`src/rtl/cpu_pkg.sv`:
```
// cpu_pkg: instruction field positions, opcodes, FSM states
// and the operation-select bundle shared by the control unit.
package cpu_pkg;

  localparam int IR_W   = 16;
  localparam int I_POS  = 15;
  localparam int OP_HI  = 14;
  localparam int OP_LO  = 12;
  localparam int SUB_HI = 11;
  localparam int SUB_LO = 8;

  localparam logic [2:0] OP_ADD  = 3'b001;
  localparam logic [2:0] OP_LDA  = 3'b010;
  localparam logic [2:0] OP_STA  = 3'b011;
  localparam logic [2:0] OP_BUN  = 3'b100;
  localparam logic [2:0] OP_ISZ  = 3'b110;
  localparam logic [2:0] OP_RREF = 3'b111;

  localparam logic [3:0] SUB_CLA = 4'd0;
  localparam logic [3:0] SUB_CLE = 4'd1;
  localparam logic [3:0] SUB_CMA = 4'd2;
  localparam logic [3:0] SUB_LDI = 4'd3;
  localparam logic [3:0] SUB_CIR = 4'd4;
  localparam logic [3:0] SUB_CIL = 4'd5;
  localparam logic [3:0] SUB_INC = 4'd6;
  localparam logic [3:0] SUB_HLT = 4'd7;

  typedef enum logic [2:0] {
    S_IDLE,
    S_CLEAR,
    S_FETCH,
    S_DECODE,
    S_INDIRECT,
    S_EXECUTE,
    S_RETIRE,
    S_HALT
  } state_t;

  typedef struct packed {
    logic clr_ac;
    logic clr_e;
    logic comp_ac;
    logic load_ac;
    logic cir_r;
    logic cir_l;
    logic inc_ac;
    logic add;
    logic load;
    logic store;
    logic branch;
    logic isz;
  } sel_t;

endpackage

```
`src/rtl/instr_decoder.sv`:
```
// instr_decoder: combinational IR[15:8] decode into a one-hot
// operation select plus instruction class flags.
module instr_decoder
  import cpu_pkg::*;
(
  input  logic [IR_W-1:SUB_LO] ir,
  output sel_t                 sel,
  output logic                 is_memref,
  output logic                 is_ind,
  output logic                 is_halt,
  output logic                 is_illegal
);

  logic       ibit;
  logic [2:0] op;
  logic [3:0] sub;

  assign ibit = ir[I_POS];
  assign op   = ir[OP_HI:OP_LO];
  assign sub  = ir[SUB_HI:SUB_LO];

  always_comb begin
    sel        = '0;
    is_memref  = 1'b0;
    is_halt    = 1'b0;
    is_illegal = 1'b0;
    case (op)
      OP_ADD: begin sel.add    = 1'b1; is_memref = 1'b1; end
      OP_LDA: begin sel.load   = 1'b1; is_memref = 1'b1; end
      OP_STA: begin sel.store  = 1'b1; is_memref = 1'b1; end
      OP_BUN: begin sel.branch = 1'b1; is_memref = 1'b1; end
      OP_ISZ: begin sel.isz    = 1'b1; is_memref = 1'b1; end
      OP_RREF: begin
        if (ibit) begin
          is_illegal = 1'b1;
        end else begin
          case (sub)
            SUB_CLA: sel.clr_ac  = 1'b1;
            SUB_CLE: sel.clr_e   = 1'b1;
            SUB_CMA: sel.comp_ac = 1'b1;
            SUB_LDI: sel.load_ac = 1'b1;
            SUB_CIR: sel.cir_r   = 1'b1;
            SUB_CIL: sel.cir_l   = 1'b1;
            SUB_INC: sel.inc_ac  = 1'b1;
            SUB_HLT: is_halt     = 1'b1;
            default: is_illegal  = 1'b1;
          endcase
        end
      end
      default: is_illegal = 1'b1;
    endcase
  end

  assign is_ind = is_memref & ibit;

endmodule

```
`src/rtl/control_unit.sv`:
```
// control_unit: Moore sequencing FSM driving datapath strobes,
// with handshake edge detect, execute timeout and retire count.
module control_unit
  import cpu_pkg::*;
#(
  parameter int FETCH_CYCLES = 4,
  parameter int EX_TIMEOUT   = 15
) (
  input  logic            clk,
  input  logic            i_rst,
  input  logic            i_start,
  input  logic [IR_W-1:0] i_ir,
  input  logic            i_ex_done,
  input  logic            i_w_mem_ref,
  output logic            o_clr_reg,
  output logic            o_fetch,
  output logic            o_execute,
  output logic            o_is_ind,
  output logic            o_is_dir,
  output logic            o_clr_ac,
  output logic            o_clr_e,
  output logic            o_comp_ac,
  output logic            o_load_ac,
  output logic            o_cir_r,
  output logic            o_cir_l,
  output logic            o_inc_ac,
  output logic            o_add,
  output logic            o_load,
  output logic            o_store,
  output logic            o_branch,
  output logic            o_isz,
  output logic            o_halted,
  output logic            o_error,
  output logic [15:0]     o_icount
);

  state_t               state_q, state_d;
  logic [3:0]           fcnt_q;
  logic [7:0]           tcnt_q;
  logic [IR_W-1:SUB_LO] ir_q, dec_ir;
  logic                 ex_q, wm_q;
  logic                 ex_rise, wm_rise;
  logic                 fdone, tout;
  logic                 err_set, retire;
  logic [15:0]          icount_q;
  sel_t                 sel, sel_q;
  logic                 is_memref, is_ind, is_halt, is_illegal;
  logic                 unused_ir;

  assign unused_ir = ^i_ir[SUB_LO-1:0];

  // Decode the live IR only in DECODE; afterwards use the latched copy.
  assign dec_ir = (state_q == S_DECODE) ? i_ir[IR_W-1:SUB_LO] : ir_q;

  instr_decoder u_dec (
    .ir         (dec_ir),
    .sel        (sel),
    .is_memref  (is_memref),
    .is_ind     (is_ind),
    .is_halt    (is_halt),
    .is_illegal (is_illegal)
  );

  assign ex_rise = i_ex_done & ~ex_q;
  assign wm_rise = i_w_mem_ref & ~wm_q;
  assign fdone   = fcnt_q == 4'(FETCH_CYCLES - 1);
  assign tout    = tcnt_q == 8'(EX_TIMEOUT - 1);

  always_comb begin
    state_d = state_q;
    err_set = 1'b0;
    retire  = 1'b0;
    unique case (state_q)
      S_IDLE:   if (i_start) state_d = S_CLEAR;
      S_CLEAR:  state_d = S_FETCH;
      S_FETCH:  if (fdone) state_d = S_DECODE;
      S_DECODE: begin
        if (is_halt) begin
          state_d = S_HALT;
        end else if (is_illegal) begin
          err_set = 1'b1;
          state_d = S_HALT;
        end else if (is_ind) begin
          state_d = S_INDIRECT;
        end else begin
          state_d = S_EXECUTE;
        end
      end
      S_INDIRECT: begin
        if (wm_rise) begin
          state_d = S_EXECUTE;
        end else if (tout) begin
          err_set = 1'b1;
          state_d = S_HALT;
        end
      end
      S_EXECUTE: begin
        if (ex_rise) begin
          retire  = 1'b1;
          state_d = S_RETIRE;
        end else if (tout) begin
          err_set = 1'b1;
          state_d = S_HALT;
        end
      end
      S_RETIRE: state_d = S_FETCH;
      S_HALT:   if (i_start) state_d = S_FETCH;
      default:  state_d = S_IDLE;
    endcase
  end

  always_ff @(posedge clk) begin
    if (i_rst) begin
      state_q   <= S_IDLE;
      fcnt_q    <= '0;
      tcnt_q    <= '0;
      ir_q      <= '0;
      ex_q      <= 1'b0;
      wm_q      <= 1'b0;
      icount_q  <= '0;
      o_error   <= 1'b0;
      o_clr_reg <= 1'b0;
      o_fetch   <= 1'b0;
      o_execute <= 1'b0;
      o_is_ind  <= 1'b0;
      o_is_dir  <= 1'b0;
      o_halted  <= 1'b0;
      sel_q     <= '0;
    end else begin
      state_q <= state_d;
      ex_q    <= i_ex_done;
      wm_q    <= i_w_mem_ref;
      fcnt_q  <= (state_q == S_FETCH && !fdone) ? fcnt_q + 4'd1 : '0;
      // Restarts on every state change, so entry always begins at zero.
      tcnt_q  <= (state_d == state_q &&
                  (state_q == S_INDIRECT || state_q == S_EXECUTE))
                 ? tcnt_q + 8'd1 : '0;
      if (state_q == S_DECODE) ir_q <= i_ir[IR_W-1:SUB_LO];
      if (retire) icount_q <= icount_q + 16'd1;
      if (err_set) o_error <= 1'b1;
      o_clr_reg <= state_d == S_CLEAR;
      o_fetch   <= state_d == S_FETCH;
      o_execute <= state_d == S_EXECUTE;
      o_is_ind  <= state_d == S_INDIRECT;
      o_is_dir  <= (state_d == S_EXECUTE) && is_memref;
      o_halted  <= state_d == S_HALT;
      sel_q     <= (state_d == S_INDIRECT || state_d == S_EXECUTE)
                   ? sel : '0;
    end
  end

  assign o_icount  = icount_q;
  assign o_clr_ac  = sel_q.clr_ac;
  assign o_clr_e   = sel_q.clr_e;
  assign o_comp_ac = sel_q.comp_ac;
  assign o_load_ac = sel_q.load_ac;
  assign o_cir_r   = sel_q.cir_r;
  assign o_cir_l   = sel_q.cir_l;
  assign o_inc_ac  = sel_q.inc_ac;
  assign o_add     = sel_q.add;
  assign o_load    = sel_q.load;
  assign o_store   = sel_q.store;
  assign o_branch  = sel_q.branch;
  assign o_isz     = sel_q.isz;

endmodule

```
`config.mk`:
```
export PLATFORM = asap7
export DESIGN_NAME = control_unit
export DESIGN_NICKNAME = d
export VERILOG_FILES = /design/src/rtl/cpu_pkg.sv /design/src/rtl/instr_decoder.sv /design/src/rtl/control_unit.sv
export SDC_FILE = /design/constraint.sdc
export NUM_CORES = 1
export LEC_CHECK = 0
export ABC_CLOCK_PERIOD_IN_PS = 240
export BUFFER_PORTS_ARGS = -buffer_cell BUFx2_ASAP7_75t_R
export CAP_MARGIN = 20
export CORE_ASPECT_RATIO = 1.5
export CORE_MARGIN = 1
export CORE_UTILIZATION = 58
export CORNER = BC
export CTS_BUF_LIST = BUFx2_ASAP7_75t_R
export DETAILED_ROUTE_END_ITERATION = 16
export PLACE_DENSITY = 0.93
export SYNTH_ARGS = -nofsm -noshare
export SYNTH_HDL_FRONTEND = slang
export SYNTH_SLANG_ARGS = --single-unit
```
`constraint.sdc`:
```
# times in ps, capacitances in fF
create_clock -name clk -period 240 [get_ports clk]
set_input_delay 48 -clock clk [delete_from_list [all_inputs] [get_ports clk]]
set_output_delay 48 -clock clk [all_outputs]
set_load 10 [all_outputs]
```
== Word-level counts from Yosys, hierarchy flattened ==
Index checks and enable logic that the tools add are counted.

* $lt $le $gt $ge: 0
* Equal/unequal tests: 28
* Div/mod/pow operators: 0
* Shift-type cells: 0
* Multiplexer cells: 38
* Reductions and logical operators: 15
* Bitwise logic cells: 9
* $mul: 0
* Add/sub/neg operators: 3

{| class="wikitable"
|+ Operators with widths
! operator !! count
|-
| $eq A3 B3 Y1 const B || 10
|-
| $mux W1 || 26
|-
| $pmux W3 S7 || 1
|-
| $mux W3 || 6
|-
| $add A16 B1 Y16 const B || 1
|-
| $eq A4 B3 Y1 const B || 4
|-
| $eq A3 B2 Y1 const B || 5
|-
| $eq A4 B2 Y1 const B || 3
|-
| $eq A3 B1 Y1 const B || 3
|-
| $add A8 B1 Y8 const B || 1
|-
| $eq A8 B4 Y1 const B || 1
|-
| $mux W8 || 1
|-
| $reduce_or A2 Y1 || 4
|-
| $reduce_or A8 Y1 || 1
|-
| $not A1 Y1 || 6
|-
| $reduce_or A5 Y1 || 1
|-
| $add A4 B1 Y4 const B || 1
|-
| $eq A4 B1 Y1 const B || 1
|-
| $logic_not A4 Y1 || 1
|-
| $mux W2 || 2
|-
| $reduce_or A4 Y1 || 1
|-
| $and A1 B1 Y1 || 3
|-
| $eq A3 B3 Y1 || 1
|-
| $logic_and A1 B1 Y1 || 3
|-
| other kinds (5) || 6
|}

* Word-level logic and storage cells: 119
* Bits of input ports: 21
* Bits in latches: 0
* Memories: 0
* Bits in registers: 60
* Memory bits (read-only): 0
* RAM bits: 0
* Output and inout port bits: 35

== Depth between registers and ports, before layout ==
Gate-level depths: netlist of run 1.

* Depth in word-level cells: 14
* Gate-level depth with buffers: 7
* Gate-level depth less buffers: 5

== By module ==
A second synthesis of run 1 with hierarchy kept.

* Cells, all modules: 317
* Area total of the unflattened synthesis: 40.197 µm²

{| class="wikitable"
|+ By module, submodules not included
! module !! instances !! sequential area each (µm²) !! area an instance (µm²) !! cells an instance
|-
| control_unit || 1 || 17.496 || 37.339 || 284
|-
| instr_decoder || 1 || 0.000 || 2.858 || 33
|}

== Worst setup path before layout of run 1 ==
Ideal clock, no wire load.

* Path type: register to register
* From: register state_q[0]
* To: register icount_q[15] (netlist: o_icount[15])
* Path slack: 15.4 ps
* Stages on the path, launching flop included: 8
* Buffers on the path: 2
* Required time: 225.3 ps
* Period minus slack after synthesis: 224.6 ps
* Data arrival time: 210.0 ps
* Setup time: 14.7 ps
* Cells stage by stage: DFFHQNx1 -> OR2x2 -> OR5x1 -> BUFx3 -> OR5x1 -> BUFx6f -> OR5x1 -> OAI21x1

* Longest elaborated chain between the ends: 2

{| class="wikitable"
|+ RTL lines
! what !! line !! source
|-
| start, declared || control_unit.sv:37 || <nowiki>state_t state_q, state_d;</nowiki>
|-
| start signal, assigned || control_unit.sv:130 || <nowiki>state_q <= state_d;</nowiki>
|-
| $eq A3 B3 Y1 || control_unit.sv:73 || <nowiki>unique case (state_q)</nowiki>
|-
| $mux W1 || control_unit.sv:73 ||
|-
| end signal, assigned || control_unit.sv:139 || <nowiki>if (retire) icount_q <= icount_q + 16'd1;</nowiki>
|-
| end, declared || control_unit.sv:45 || <nowiki>logic [15:0] icount_q;</nowiki>
|}

Every way passes these cells.
A chain may end at the register's enable or synchronous reset.

== Worst setup path after layout of run 1 ==
* From: register state_q[2]
* To: register sel_q, in the netlist o_store

* Longest elaborated chain between the ends: 14
* Elaborated cells between the ends (all ways): 50
* Those cells by class: 22 x eq/ne; 19 x mux; 2 x bitwise; 7 x reduce/logical

{| class="wikitable"
|+ RTL lines
! what !! line !! source
|-
| $eq A3 B2 Y1 || control_unit.sv:53, control_unit.sv:73 ||
|-
| $mux W8 || - ||
|-
| $eq A4 B3 Y1 (tied with other cells) || instr_decoder.sv:37 || <nowiki>case (sub)</nowiki>
|-
| $reduce_or A8 Y1 (no line) or $reduce_or A5 Y1 (tied branches) || - ||
|-
| $mux W1 (on tied branches) || instr_decoder.sv:37, instr_decoder.sv:27 ||
|-
| $mux W1 or $and A1 B1 Y1 (tied branches) || instr_decoder.sv:34, instr_decoder.sv:54 ||
|-
| $pmux W1 S2 or $mux W1 (tied branches) || instr_decoder.sv:27, control_unit.sv:83 ||
|-
| $mux W2 || control_unit.sv:80 || <nowiki>end else if (is_illegal) begin</nowiki>
|-
| $mux W2 || control_unit.sv:78 || <nowiki>if (is_halt) begin</nowiki>
|-
| $pmux W3 S7 || control_unit.sv:73 ||
|-
| $eq A3 B3 Y1 || control_unit.sv:147 || <nowiki>sel_q <= (state_d == S_INDIRECT || state_d == S_EXECUTE)</nowiki>
|-
| $logic_or A1 B1 Y1 || control_unit.sv:147 ||
|-
| $not A1 Y1 (no line) || - ||
|-
| $reduce_or A2 Y1 (no line) || - ||
|-
| end signal, assigned || control_unit.sv:147 ||
|-
| end, declared || control_unit.sv:46 || <nowiki>sel_t sel, sel_q;</nowiki>
|}

Parallel ways exist; a longest one is shown, timed or not.

==> impl_metrics.py, run 1 <==
metrics = {
    "finish": {
        "num_antenna_cells": 0,
        "syn_to_final_growth_pct": 15.7,
        "largest_reg_flops": 16,
        "fin_nets": 406,
        "layout_commonest_cell": "DFFHQNx1",
        "final_cell_mix": "60 x DFFHQNx1, 57 x BUFx2, 54 x INVx1",
        "fillerInstances": 335,
        "utilization_pct": 68.9,
        "drive_gt1_share_pct": 34.9,
    },
    "power": {
        "powerDensity_nw_per_um2": 12800,
        "ir_worst_vdd_uv": 2940,
        "leakage_nw": 30.8,
    },
    "yosys": {
        "synthesis.area_um2": 42.2,
        "synthAdderAreaFrac_pct": 0,
        "synth_seq_cells": 60,
        "async_flop_share_pct": 0,
        "synth_area_leader_cell": "DFFHQNx1",
        "synth_comb_area_leader": "simple AND/OR/NAND/NOR gates",
        "avgSynthCellArea_um2": 0.128,
        "seq_area_frac_synth_pct": 41.4,
        "synthXorXnorAreaFrac_pct": 4.56,
        "yosys-top-cells-area": "DFFHQNx1 41%, AND3x1 6.6%, AND2x2 5.6%",
        "yosysTopAreaCellShare_pct": 41.4,
        "synthCells": 330,
        "ys_warn_count": 1,
        "synth_compound_area_share_pct": 14.7,
        "synth.net_count": 351,
        "synth-main-ff-cell": "DFFHQNx1",
        "yosys.area_share.simple_pct": 31.0,
        "synth.distinct_cells": 30,
    },
    "timing": {
        "fmaxAchievable_mhz": 4310,
        "rsz0062_at_grt": "false",
        "final_max_slew_viol_count": 0,
        "max_slew.worst_pin.slew_ps": 80.0,
        "clock_skew_ps": 3.69,
        "post-route-period-util_pct": 96.7,
        "setup_violations": 0,
        "finalHoldViolCount": 0,
        "tns_ps": 0,
        "setup_slack_ps": 8.01,
        "fin_crit_ps": 232,
        "max_slew_margin_pct": 75.0,
    },
    "floorplan": {
        "start_util_pct": 59.6,
        "die_width_um": 8.97,
        "ios": 56,
        "num_rows": 38,
        "dieArea_um2": 112,
        "fp.coreArea_um2": 70.9,
        "chipHeight_um": 12.5,
    },
    "global_route": {
        "grt_pass1_wl_um": 1190,
        "track_usage_pct": 8.26,
        "first_global_vias": 2956,
        "overflow": 0,
        "grt_max_degree": 22,
    },
    "worst_hold_path": {
        "min_path_cells": 2,
        "min_from": "i_start",
        "hold_path_class": "in -> reg",
        "hold_path_end": "o_clr_reg",
    },
    "critical_path": {
        "r2r_start": "state_q[2]",
        "cp_max_fo": 15,
        "crit_arrival_ps": 267,
        "start_kind": "register",
        "path_class": "reg -> reg",
        "critical_path.startpoint": "state_q[2]",
        "max_stage_delay_ps": 66,
        "cp-end-kind": "register",
        "rr_worst_depth": 6,
        "cp_slowest_cell": "DFFHQNx1",
        "crit_chain": "INVx1, OR4x1, AO221x1, AOI211x1, BUFx3, AND5x1",
        "worst_ep_required_time_ps": 275,
        "r2r-end": "o_store",
        "rrSetupSlack_ps": 8,
    },
    "clock_network": {
        "cts_tree": "built",
        "clk_path_buf_depth": 2,
        "clk_latency_ps": 45,
        "cts-buffers-inserted": 9,
        "cts_htree_levels": 3,
        "cts_resized": 0,
        "cts_root_buffer": "BUFx2",
        "cts_hold_buf": 0,
        "clkTransAtPathRegs_ps": 21,
        "clock_sinks": 60,
        "cts_setup_buffers": 0,
    },
    "drt": {
        "vias_per_cell": 6.50,
        "wirelength_um": 721,
        "postRouteAntennaNets": 0,
        "first_pass_iters": 3,
        "drt-initial-drc-count": 33,
        "wire_per_inst_um": 1.55,
        "drc": 0,
        "vias": 3030,
    },
    "place": {
        "dp_slack_ps": 12.3,
        "place.gp.congestion": 0.536,
        "hpwl_um": 555,
        "io_buffers": 47,
    },
    "status": {
        "status": "completed",
    },
    "job": {
        "cap_violations": 0,
    },
}
## cells in the mapped netlist, types with 4 or more instances
| library cell | n |
|---|---|
| OR4x1 | 4 |
| AO21x1 | 13 |
| NOR2x1 | 13 |
| OR5x1 | 5 |
| AND5x1 | 9 |
| XNOR2x2 | 7 |
| OR2x2 | 8 |
| NAND2x1 | 11 |
| OA21x2 | 5 |
| AND2x2 | 27 |
| OR3x1 | 12 |
| DFFHQNx1 | 60 |
| OAI21x1 | 9 |
| AND3x1 | 32 |
| AND4x1 | 14 |
| BUFx2 | 10 |
| INVx1 | 54 |
| OA211x2 | 7 |
| XOR2x2 | 5 |
## critical path, delay by kind of cell, from the launching register on
kind / cells / cell delay (ps)
buffers and inverters: 2 / 52
flip-flops: 1 / 66
AO/OA/AOI/OAI: 2 / 41
AND/OR/NAND/NOR: 2 / 62
## cell families (layout without fill, tap and decap cells)
family,after synthesis,in the layout
AOI/OAI and AO/OA,51,51
xor gates and xnor gates,12,12
buffers and inverters,68,128
DFF,60,60
and+or+nand+nor,139,139
## how the worst max path moves through the flow
stage,depth (start not counted),slack (ps),to
3_5_place_dp,6,12,o_isz
5_1_grt,6,4,o_store
4_1_cts,6,11,o_store
2_1_floorplan,7,15,o_icount[15]
3_3_place_gp,6,14,o_isz
6_report,6,8,o_store
## where the power goes
part,leakage (nW),switching (mW),internal (mW)
Clock,0.680,0.141,0.0650
Combinational,20.3,0.0247,0.0165
Sequential,9.88,0.00249,0.376
## metrics by stage
| step | hold WS (ps) | instances | total power, mW | cell area [µm²] |
|---|---|---|---|---|
| floorplan | 41.5 | 330 | 0.424 | 42.2 |
| global placement | 43.5 | 450 | 0.435 | 47.8 |
| detailed placement | 44.3 | 450 | 0.435 | 47.8 |
| CTS | 13.6 | 466 | 0.627 | 48.9 |
| global route | 11.9 | 466 | 0.639 | 48.9 |
| finish | 14.6 | 466 | 0.626 | 48.9 |
## routing by layer
metal / wire [µm] / GRT usage (%) / vias to the layer above
M7: 0 / 0 / -
M6: 0 / 0 / 0
M5: 34 / 3.93 / 0
M4: 61 / 2.61 / 37
M3: 390 / 19.0 / 131
M2: 234 / 14.5 / 1625
M1: - / - / 1237
## cell type report
| type | instances | area (µm²) | area share [%] |
|---|---|---|---|
| inverter | 54 | 2.36 | 4.83 |
| tap | 76 | 2.22 | 4.53 |
| multi-input combinational | 202 | 21.2 | 43.5 |
| sequential | 60 | 17.5 | 35.8 |
| clock inverter | 6 | 0.394 | 0.805 |
| timing repair buffer | 58 | 4.45 | 9.10 |
| clock buffer | 10 | 0.729 | 1.49 |
Power figures use the tool's default switching activity.
==> run 2, diff against run 1 <==
--- a/config.mk
+++ b/config.mk
@@ -5,10 +5,9 @@
 export SDC_FILE = /design/constraint.sdc
 export NUM_CORES = 1
 export LEC_CHECK = 0
-export ABC_CLOCK_PERIOD_IN_PS = 240
+export ABC_CLOCK_PERIOD_IN_PS = 230
 export BUFFER_PORTS_ARGS = -buffer_cell BUFx2_ASAP7_75t_R
 export CAP_MARGIN = 20
-export CORE_ASPECT_RATIO = 1.5
 export CORE_MARGIN = 1
 export CORE_UTILIZATION = 58
 export CORNER = BC
==> constraint.sdc (replaced) <==
# times in ps, capacitances in fF
create_clock -name clk -period 230 [get_ports clk]
set_input_delay 46 -clock clk [delete_from_list [all_inputs] [get_ports clk]]
set_output_delay 46 -clock clk [all_outputs]
set_load 10 [all_outputs]
==> impl_metrics.py, run 2 (synthesis gave the netlist of run 1 again) <==
metrics = {
    "clock_network": {
        "clkTransAtPathRegs_ps": 22,
        "cts_hold_buf": 0,
        "clock_sinks": 60,
        "cts_tree": "built",
        "cts_root_buffer": "BUFx2",
        "cts_htree_levels": 3,
        "clk_latency_ps": 46,
        "cts_resized": 0,
        "cts-buffers-inserted": 9,
        "cts_setup_buffers": 0,
        "clk_path_buf_depth": 2,
    },
    "floorplan": {
        "num_rows": 31,
        "ios": 56,
        "dieArea_um2": 111,
        "die_width_um": 10.5,
        "fp.coreArea_um2": 71.0,
        "start_util_pct": 59.5,
        "chipHeight_um": 10.5,
    },
    "worst_hold_path": {
        "min_path_cells": 2,
        "min_from": "i_start",
        "hold_path_end": "o_clr_reg",
        "hold_path_class": "in -> reg",
    },
    "timing": {
        "setup_violations": 0,
        "tns_ps": 0,
        "clock_skew_ps": 4.47,
        "final_max_slew_viol_count": 0,
        "max_slew_margin_pct": 81.3,
        "rsz0062_at_grt": "false",
        "max_slew.worst_pin.slew_ps": 59.9,
        "timing.hold.ws_ps": 13.5,
        "fin_crit_ps": 224,
        "fmaxAchievable_mhz": 4460,
        "post-route-period-util_pct": 97.6,
        "finalHoldViolCount": 0,
    },
    "global_route": {
        "overflow": 0,
        "grt_pass1_wl_um": 1160,
        "grt_max_degree": 26,
        "track_usage_pct": 8.10,
        "first_global_vias": 2824,
    },
    "place": {
        "io_buffers": 47,
        "dp_cells": 440,
        "place.gp.congestion": 0.570,
        "dpl_cell_area_um2": 47.8,
        "hpwl_um": 548,
    },
    "critical_path": {
        "worst_ep_required_time_ps": 267,
        "crit_arrival_ps": 261,
        "cp-end-kind": "register",
        "rr_worst_depth": 6,
        "rrSetupSlack_ps": 6,
        "cp_max_fo": 10,
        "r2r-end": "o_icount[15]",
        "r2r_start": "state_q[0]",
        "start_kind": "register",
        "path_class": "reg -> reg",
    },
    "status": {
        "status": "completed",
    },
    "drt": {
        "postRouteAntennaNets": 0,
        "drc": 0,
        "first_pass_iters": 3,
        "drt-initial-drc-count": 68,
        "vias": 3004,
        "vias_per_cell": 6.59,
        "wire_per_inst_um": 1.54,
        "wirelength_um": 700,
    },
    "finish": {
        "layout_commonest_cell": "DFFHQNx1",
        "post-route-cell-area_um2": 48.9,
        "num_antenna_cells": 0,
        "syn_to_final_growth_pct": 15.9,
        "final_cell_mix": "60 x DFFHQNx1, 57 x BUFx2, 54 x INVx1",
        "drive_gt1_share_pct": 35.5,
        "largest_reg_flops": 16,
        "fin_nets": 410,
        "final_cell_count_no_fill": 456,
        "utilization_pct": 69.0,
    },
    "power": {
        "ir_worst_vdd_uv": 3050,
        "powerDensity_nw_per_um2": 13300,
        "leakage_nw": 31.7,
    },
    "job": {
        "cap_violations": 0,
    },
}
==> run 2: cell count changes in the layout (fill, tap and decap cells not counted), sizes merged <==
cell  previous run  this run
BUF             68        72
==> run 2: worst max path at each step <==
stage | start | slack [ps] | endpoint
6_report | state_q[0] | 6 | o_icount[15]
4_1_cts | state_q[0] | 6 | o_icount[15]
3_3_place_gp | state_q[0] | 5 | o_icount[15]
3_5_place_dp | state_q[0] | 5 | o_icount[15]
2_1_floorplan | state_q[0] | 5 | o_icount[15]
5_1_grt | state_q[0] | 0.3 | o_icount[15]
==> run 2: routing by layer <==
metal | wire length (µm) | up-vias | GRT usage (%)
M7 | 0 | - | 0
M6 | 0 | 0 | 0
M5 | 25 | 0 | 2.91
M4 | 61 | 31 | 3.60
M3 | 348 | 162 | 16.1
M2 | 265 | 1566 | 16.9
M1 | - | 1245 | -
==> run 2: final cells by class <==
| class | count | area, µm² |
|---|---|---|
| fillers | 359 | 22.0 |
| multi-input cells | 202 | 21.2 |
| flip-flops and latches | 60 | 17.5 |
| repair buffers | 62 | 4.91 |
| inverters | 54 | 2.36 |
| well taps | 62 | 1.81 |
| clock buffers | 10 | 0.729 |
| clock inverters | 6 | 0.394 |
==> run 2: power breakdown <==
group          total (mW)  internal [mW]  switching, mW
Clock               0.213         0.0682          0.145
Combinational      0.0439         0.0179         0.0260
Sequential          0.395          0.393        0.00250
Total               0.652          0.479          0.173
==> run 2: worst max-delay path, stage by stage (launching register included) <==
cell	delay [ps]
DFFHQNx1	58
OR2x2	25
OR5x1	36
OR5x1	36
BUFx6f	18
OR5x1	36
OAI21x1	7
==> run 2: per-stage QoR <==
step	power, mW	setup slack [ps]
CTS	0.654	5.90
finish	0.652	5.63
detailed placement	0.455	4.57
global placement	0.454	5.39
global route	0.668	0.320
floorplan	0.442	5.37
==> run 3, diff against run 2 <==
--- a/config.mk
+++ b/config.mk
@@ -14,6 +14,7 @@
 export CTS_BUF_LIST = BUFx2_ASAP7_75t_R
 export DETAILED_ROUTE_END_ITERATION = 16
 export PLACE_DENSITY = 0.93
+export RECOVER_POWER = 25
 export SYNTH_ARGS = -nofsm -noshare
 export SYNTH_HDL_FRONTEND = slang
 export SYNTH_SLANG_ARGS = --single-unit
==> impl_metrics.py, run 3 (synthesis gave the netlist of run 1 again) <==
metrics = {
    "status": {
        "status": "completed",
    },
    "drt": {
        "drc": 0,
        "wirelength_um": 700,
        "first_pass_iters": 3,
        "postRouteAntennaNets": 0,
        "vias_per_cell": 6.58,
        "m2_length_um": 264,
        "wire_per_inst_um": 1.54,
        "vias": 3002,
        "drt-initial-drc-count": 69,
        "wl_m4_um": 61,
        "wl_m3_um": 348,
    },
    "critical_path": {
        "r2r_start": "state_q[0]",
        "crit_arrival_ps": 261,
        "rr_worst_depth": 6,
        "start_kind": "register",
        "worst_ep_required_time_ps": 267,
        "cp_max_fo": 10,
        "critical_path.startpoint": "state_q[0]",
        "cp-end-kind": "register",
        "path_class": "reg -> reg",
    },
    "timing": {
        "final_max_slew_viol_count": 0,
        "finalHoldViolCount": 0,
        "clock_skew_ps": 4.47,
        "tns_ps": 0,
        "fin_crit_ps": 224,
        "post-route-period-util_pct": 97.6,
        "setup_violations": 0,
        "max_slew.worst_pin.slew_ps": 59.2,
        "rsz0062_at_grt": "false",
        "max_slew_margin_pct": 81.5,
        "fmaxAchievable_mhz": 4460,
    },
    "clock_network": {
        "cts_hold_buf": 0,
        "clkTransAtPathRegs_ps": 22,
        "clk_path_buf_depth": 2,
        "cts-buffers-inserted": 9,
        "cts_tree": "built",
        "cts_root_buffer": "BUFx2",
        "cts_htree_levels": 3,
        "clk_latency_ps": 46,
        "cts_resized": 0,
        "cts_setup_buffers": 0,
        "clock_sinks": 60,
    },
    "worst_hold_path": {
        "hold_path_class": "in -> reg",
        "min_from": "i_start",
        "min_path_cells": 2,
    },
    "place": {
        "io_buffers": 47,
        "hpwl_um": 548,
        "place.gp.congestion": 0.570,
    },
    "floorplan": {
        "dieArea_um2": 111,
        "chipHeight_um": 10.5,
        "num_rows": 31,
        "ios": 56,
        "die_width_um": 10.5,
        "start_util_pct": 59.5,
        "fp.coreArea_um2": 71.0,
    },
    "job": {
        "cap_violations": 0,
    },
    "global_route": {
        "track_usage_pct": 8.10,
        "grt_pass1_wl_um": 1160,
        "grt_max_degree": 26,
        "first_global_vias": 2824,
        "overflow": 0,
    },
    "finish": {
        "utilization_pct": 69.0,
        "fin_nets": 410,
        "layout_commonest_cell": "DFFHQNx1",
        "syn_to_final_growth_pct": 15.8,
        "largest_reg_flops": 16,
        "final_cell_mix": "60 x DFFHQNx1, 58 x BUFx2, 54 x INVx1",
        "num_antenna_cells": 0,
        "fillerInstances": 359,
        "drive_gt1_share_pct": 35.5,
    },
    "power": {
        "pwr-share-seq_pct": 60.6,
        "p_int_mw": 0.479,
        "swShare_pct": 26.6,
        "p_switching_mw": 0.173,
        "powerDensity_nw_per_um2": 13300,
        "total_power_mw": 0.652,
        "leakage_nw": 31.7,
        "ir_worst_vdd_uv": 3050,
        "clockPowerShare_pct": 32.7,
        "share_comb_of_total_power_pct": 6.7,
    },
}
==> run 3: cell types whose count changed in the layout (fill, tap and decap cells not counted) <==
cell,before,now
BUFx3,12,11
BUFx2,57,58
==> run 3: path summary, 6_finish.rpt <==
kind / to / slack (ps)
worst max-delay path: o_icount[15] / 6
worst min register to register: o_icount[13] / 45
worst min-delay path: o_clr_reg / 13
worst max register to register: o_icount[15] / 6
==> run 3: final cells by class <==
cell class	count	area (µm²)	share of cell area, %
clock inverters	6	0.394	0.805
multi-input cells	202	21.2	43.4
flip-flops and latches	60	17.5	35.8
inverters	54	2.36	4.83
clock buffers	10	0.729	1.49
repair buffers	62	4.90	10.0
well taps	62	1.81	3.69
==> run 3: worst max-delay path, cell delays in order, from the launching register on <==
cell,delay (ps)
DFFHQNx1,58
OR2x2,25
OR5x1,36
OR5x1,36
BUFx6f,18
OR5x1,36
OAI21x1,7
==> run 3: metal layers <==
| layer | vias up | share of wire, % | track usage [%] |
|---|---|---|---|
| M7 | - | 0 | 0 |
| M1 | 1245 | - | - |
| M6 | 0 | 0 | 0 |
| M2 | 1565 | 38 | 16.9 |
| M3 | 161 | 50 | 16.1 |
| M5 | 0 | 3.6 | 2.91 |
| M4 | 31 | 8.7 | 3.60 |
==> run 3: power groups by stage <==
stage	Clock [mW]	Sequential, mW	Combinational [mW]
6_report	0.213	0.395	0.0438
4_1_cts	0.214	0.395	0.0437
5_1_grt	0.227	0.396	0.0456
2_1_floorplan	0	0.411	0.0315
3_5_place_dp	0	0.411	0.0437
3_3_place_gp	0	0.411	0.0429
==> run 3: through the flow <==
step	worst slack, ps	cells	cell area (µm²)	hold slack [ps]
6_report	5.58	456	48.9	13.5
5_1_grt	0.320	456	48.9	11.4
4_1_cts	5.90	456	48.9	12.1
3_5_place_dp	4.57	440	47.8	44.3
3_3_place_gp	5.39	440	47.8	43.4
2_1_floorplan	5.37	330	42.2	41.5
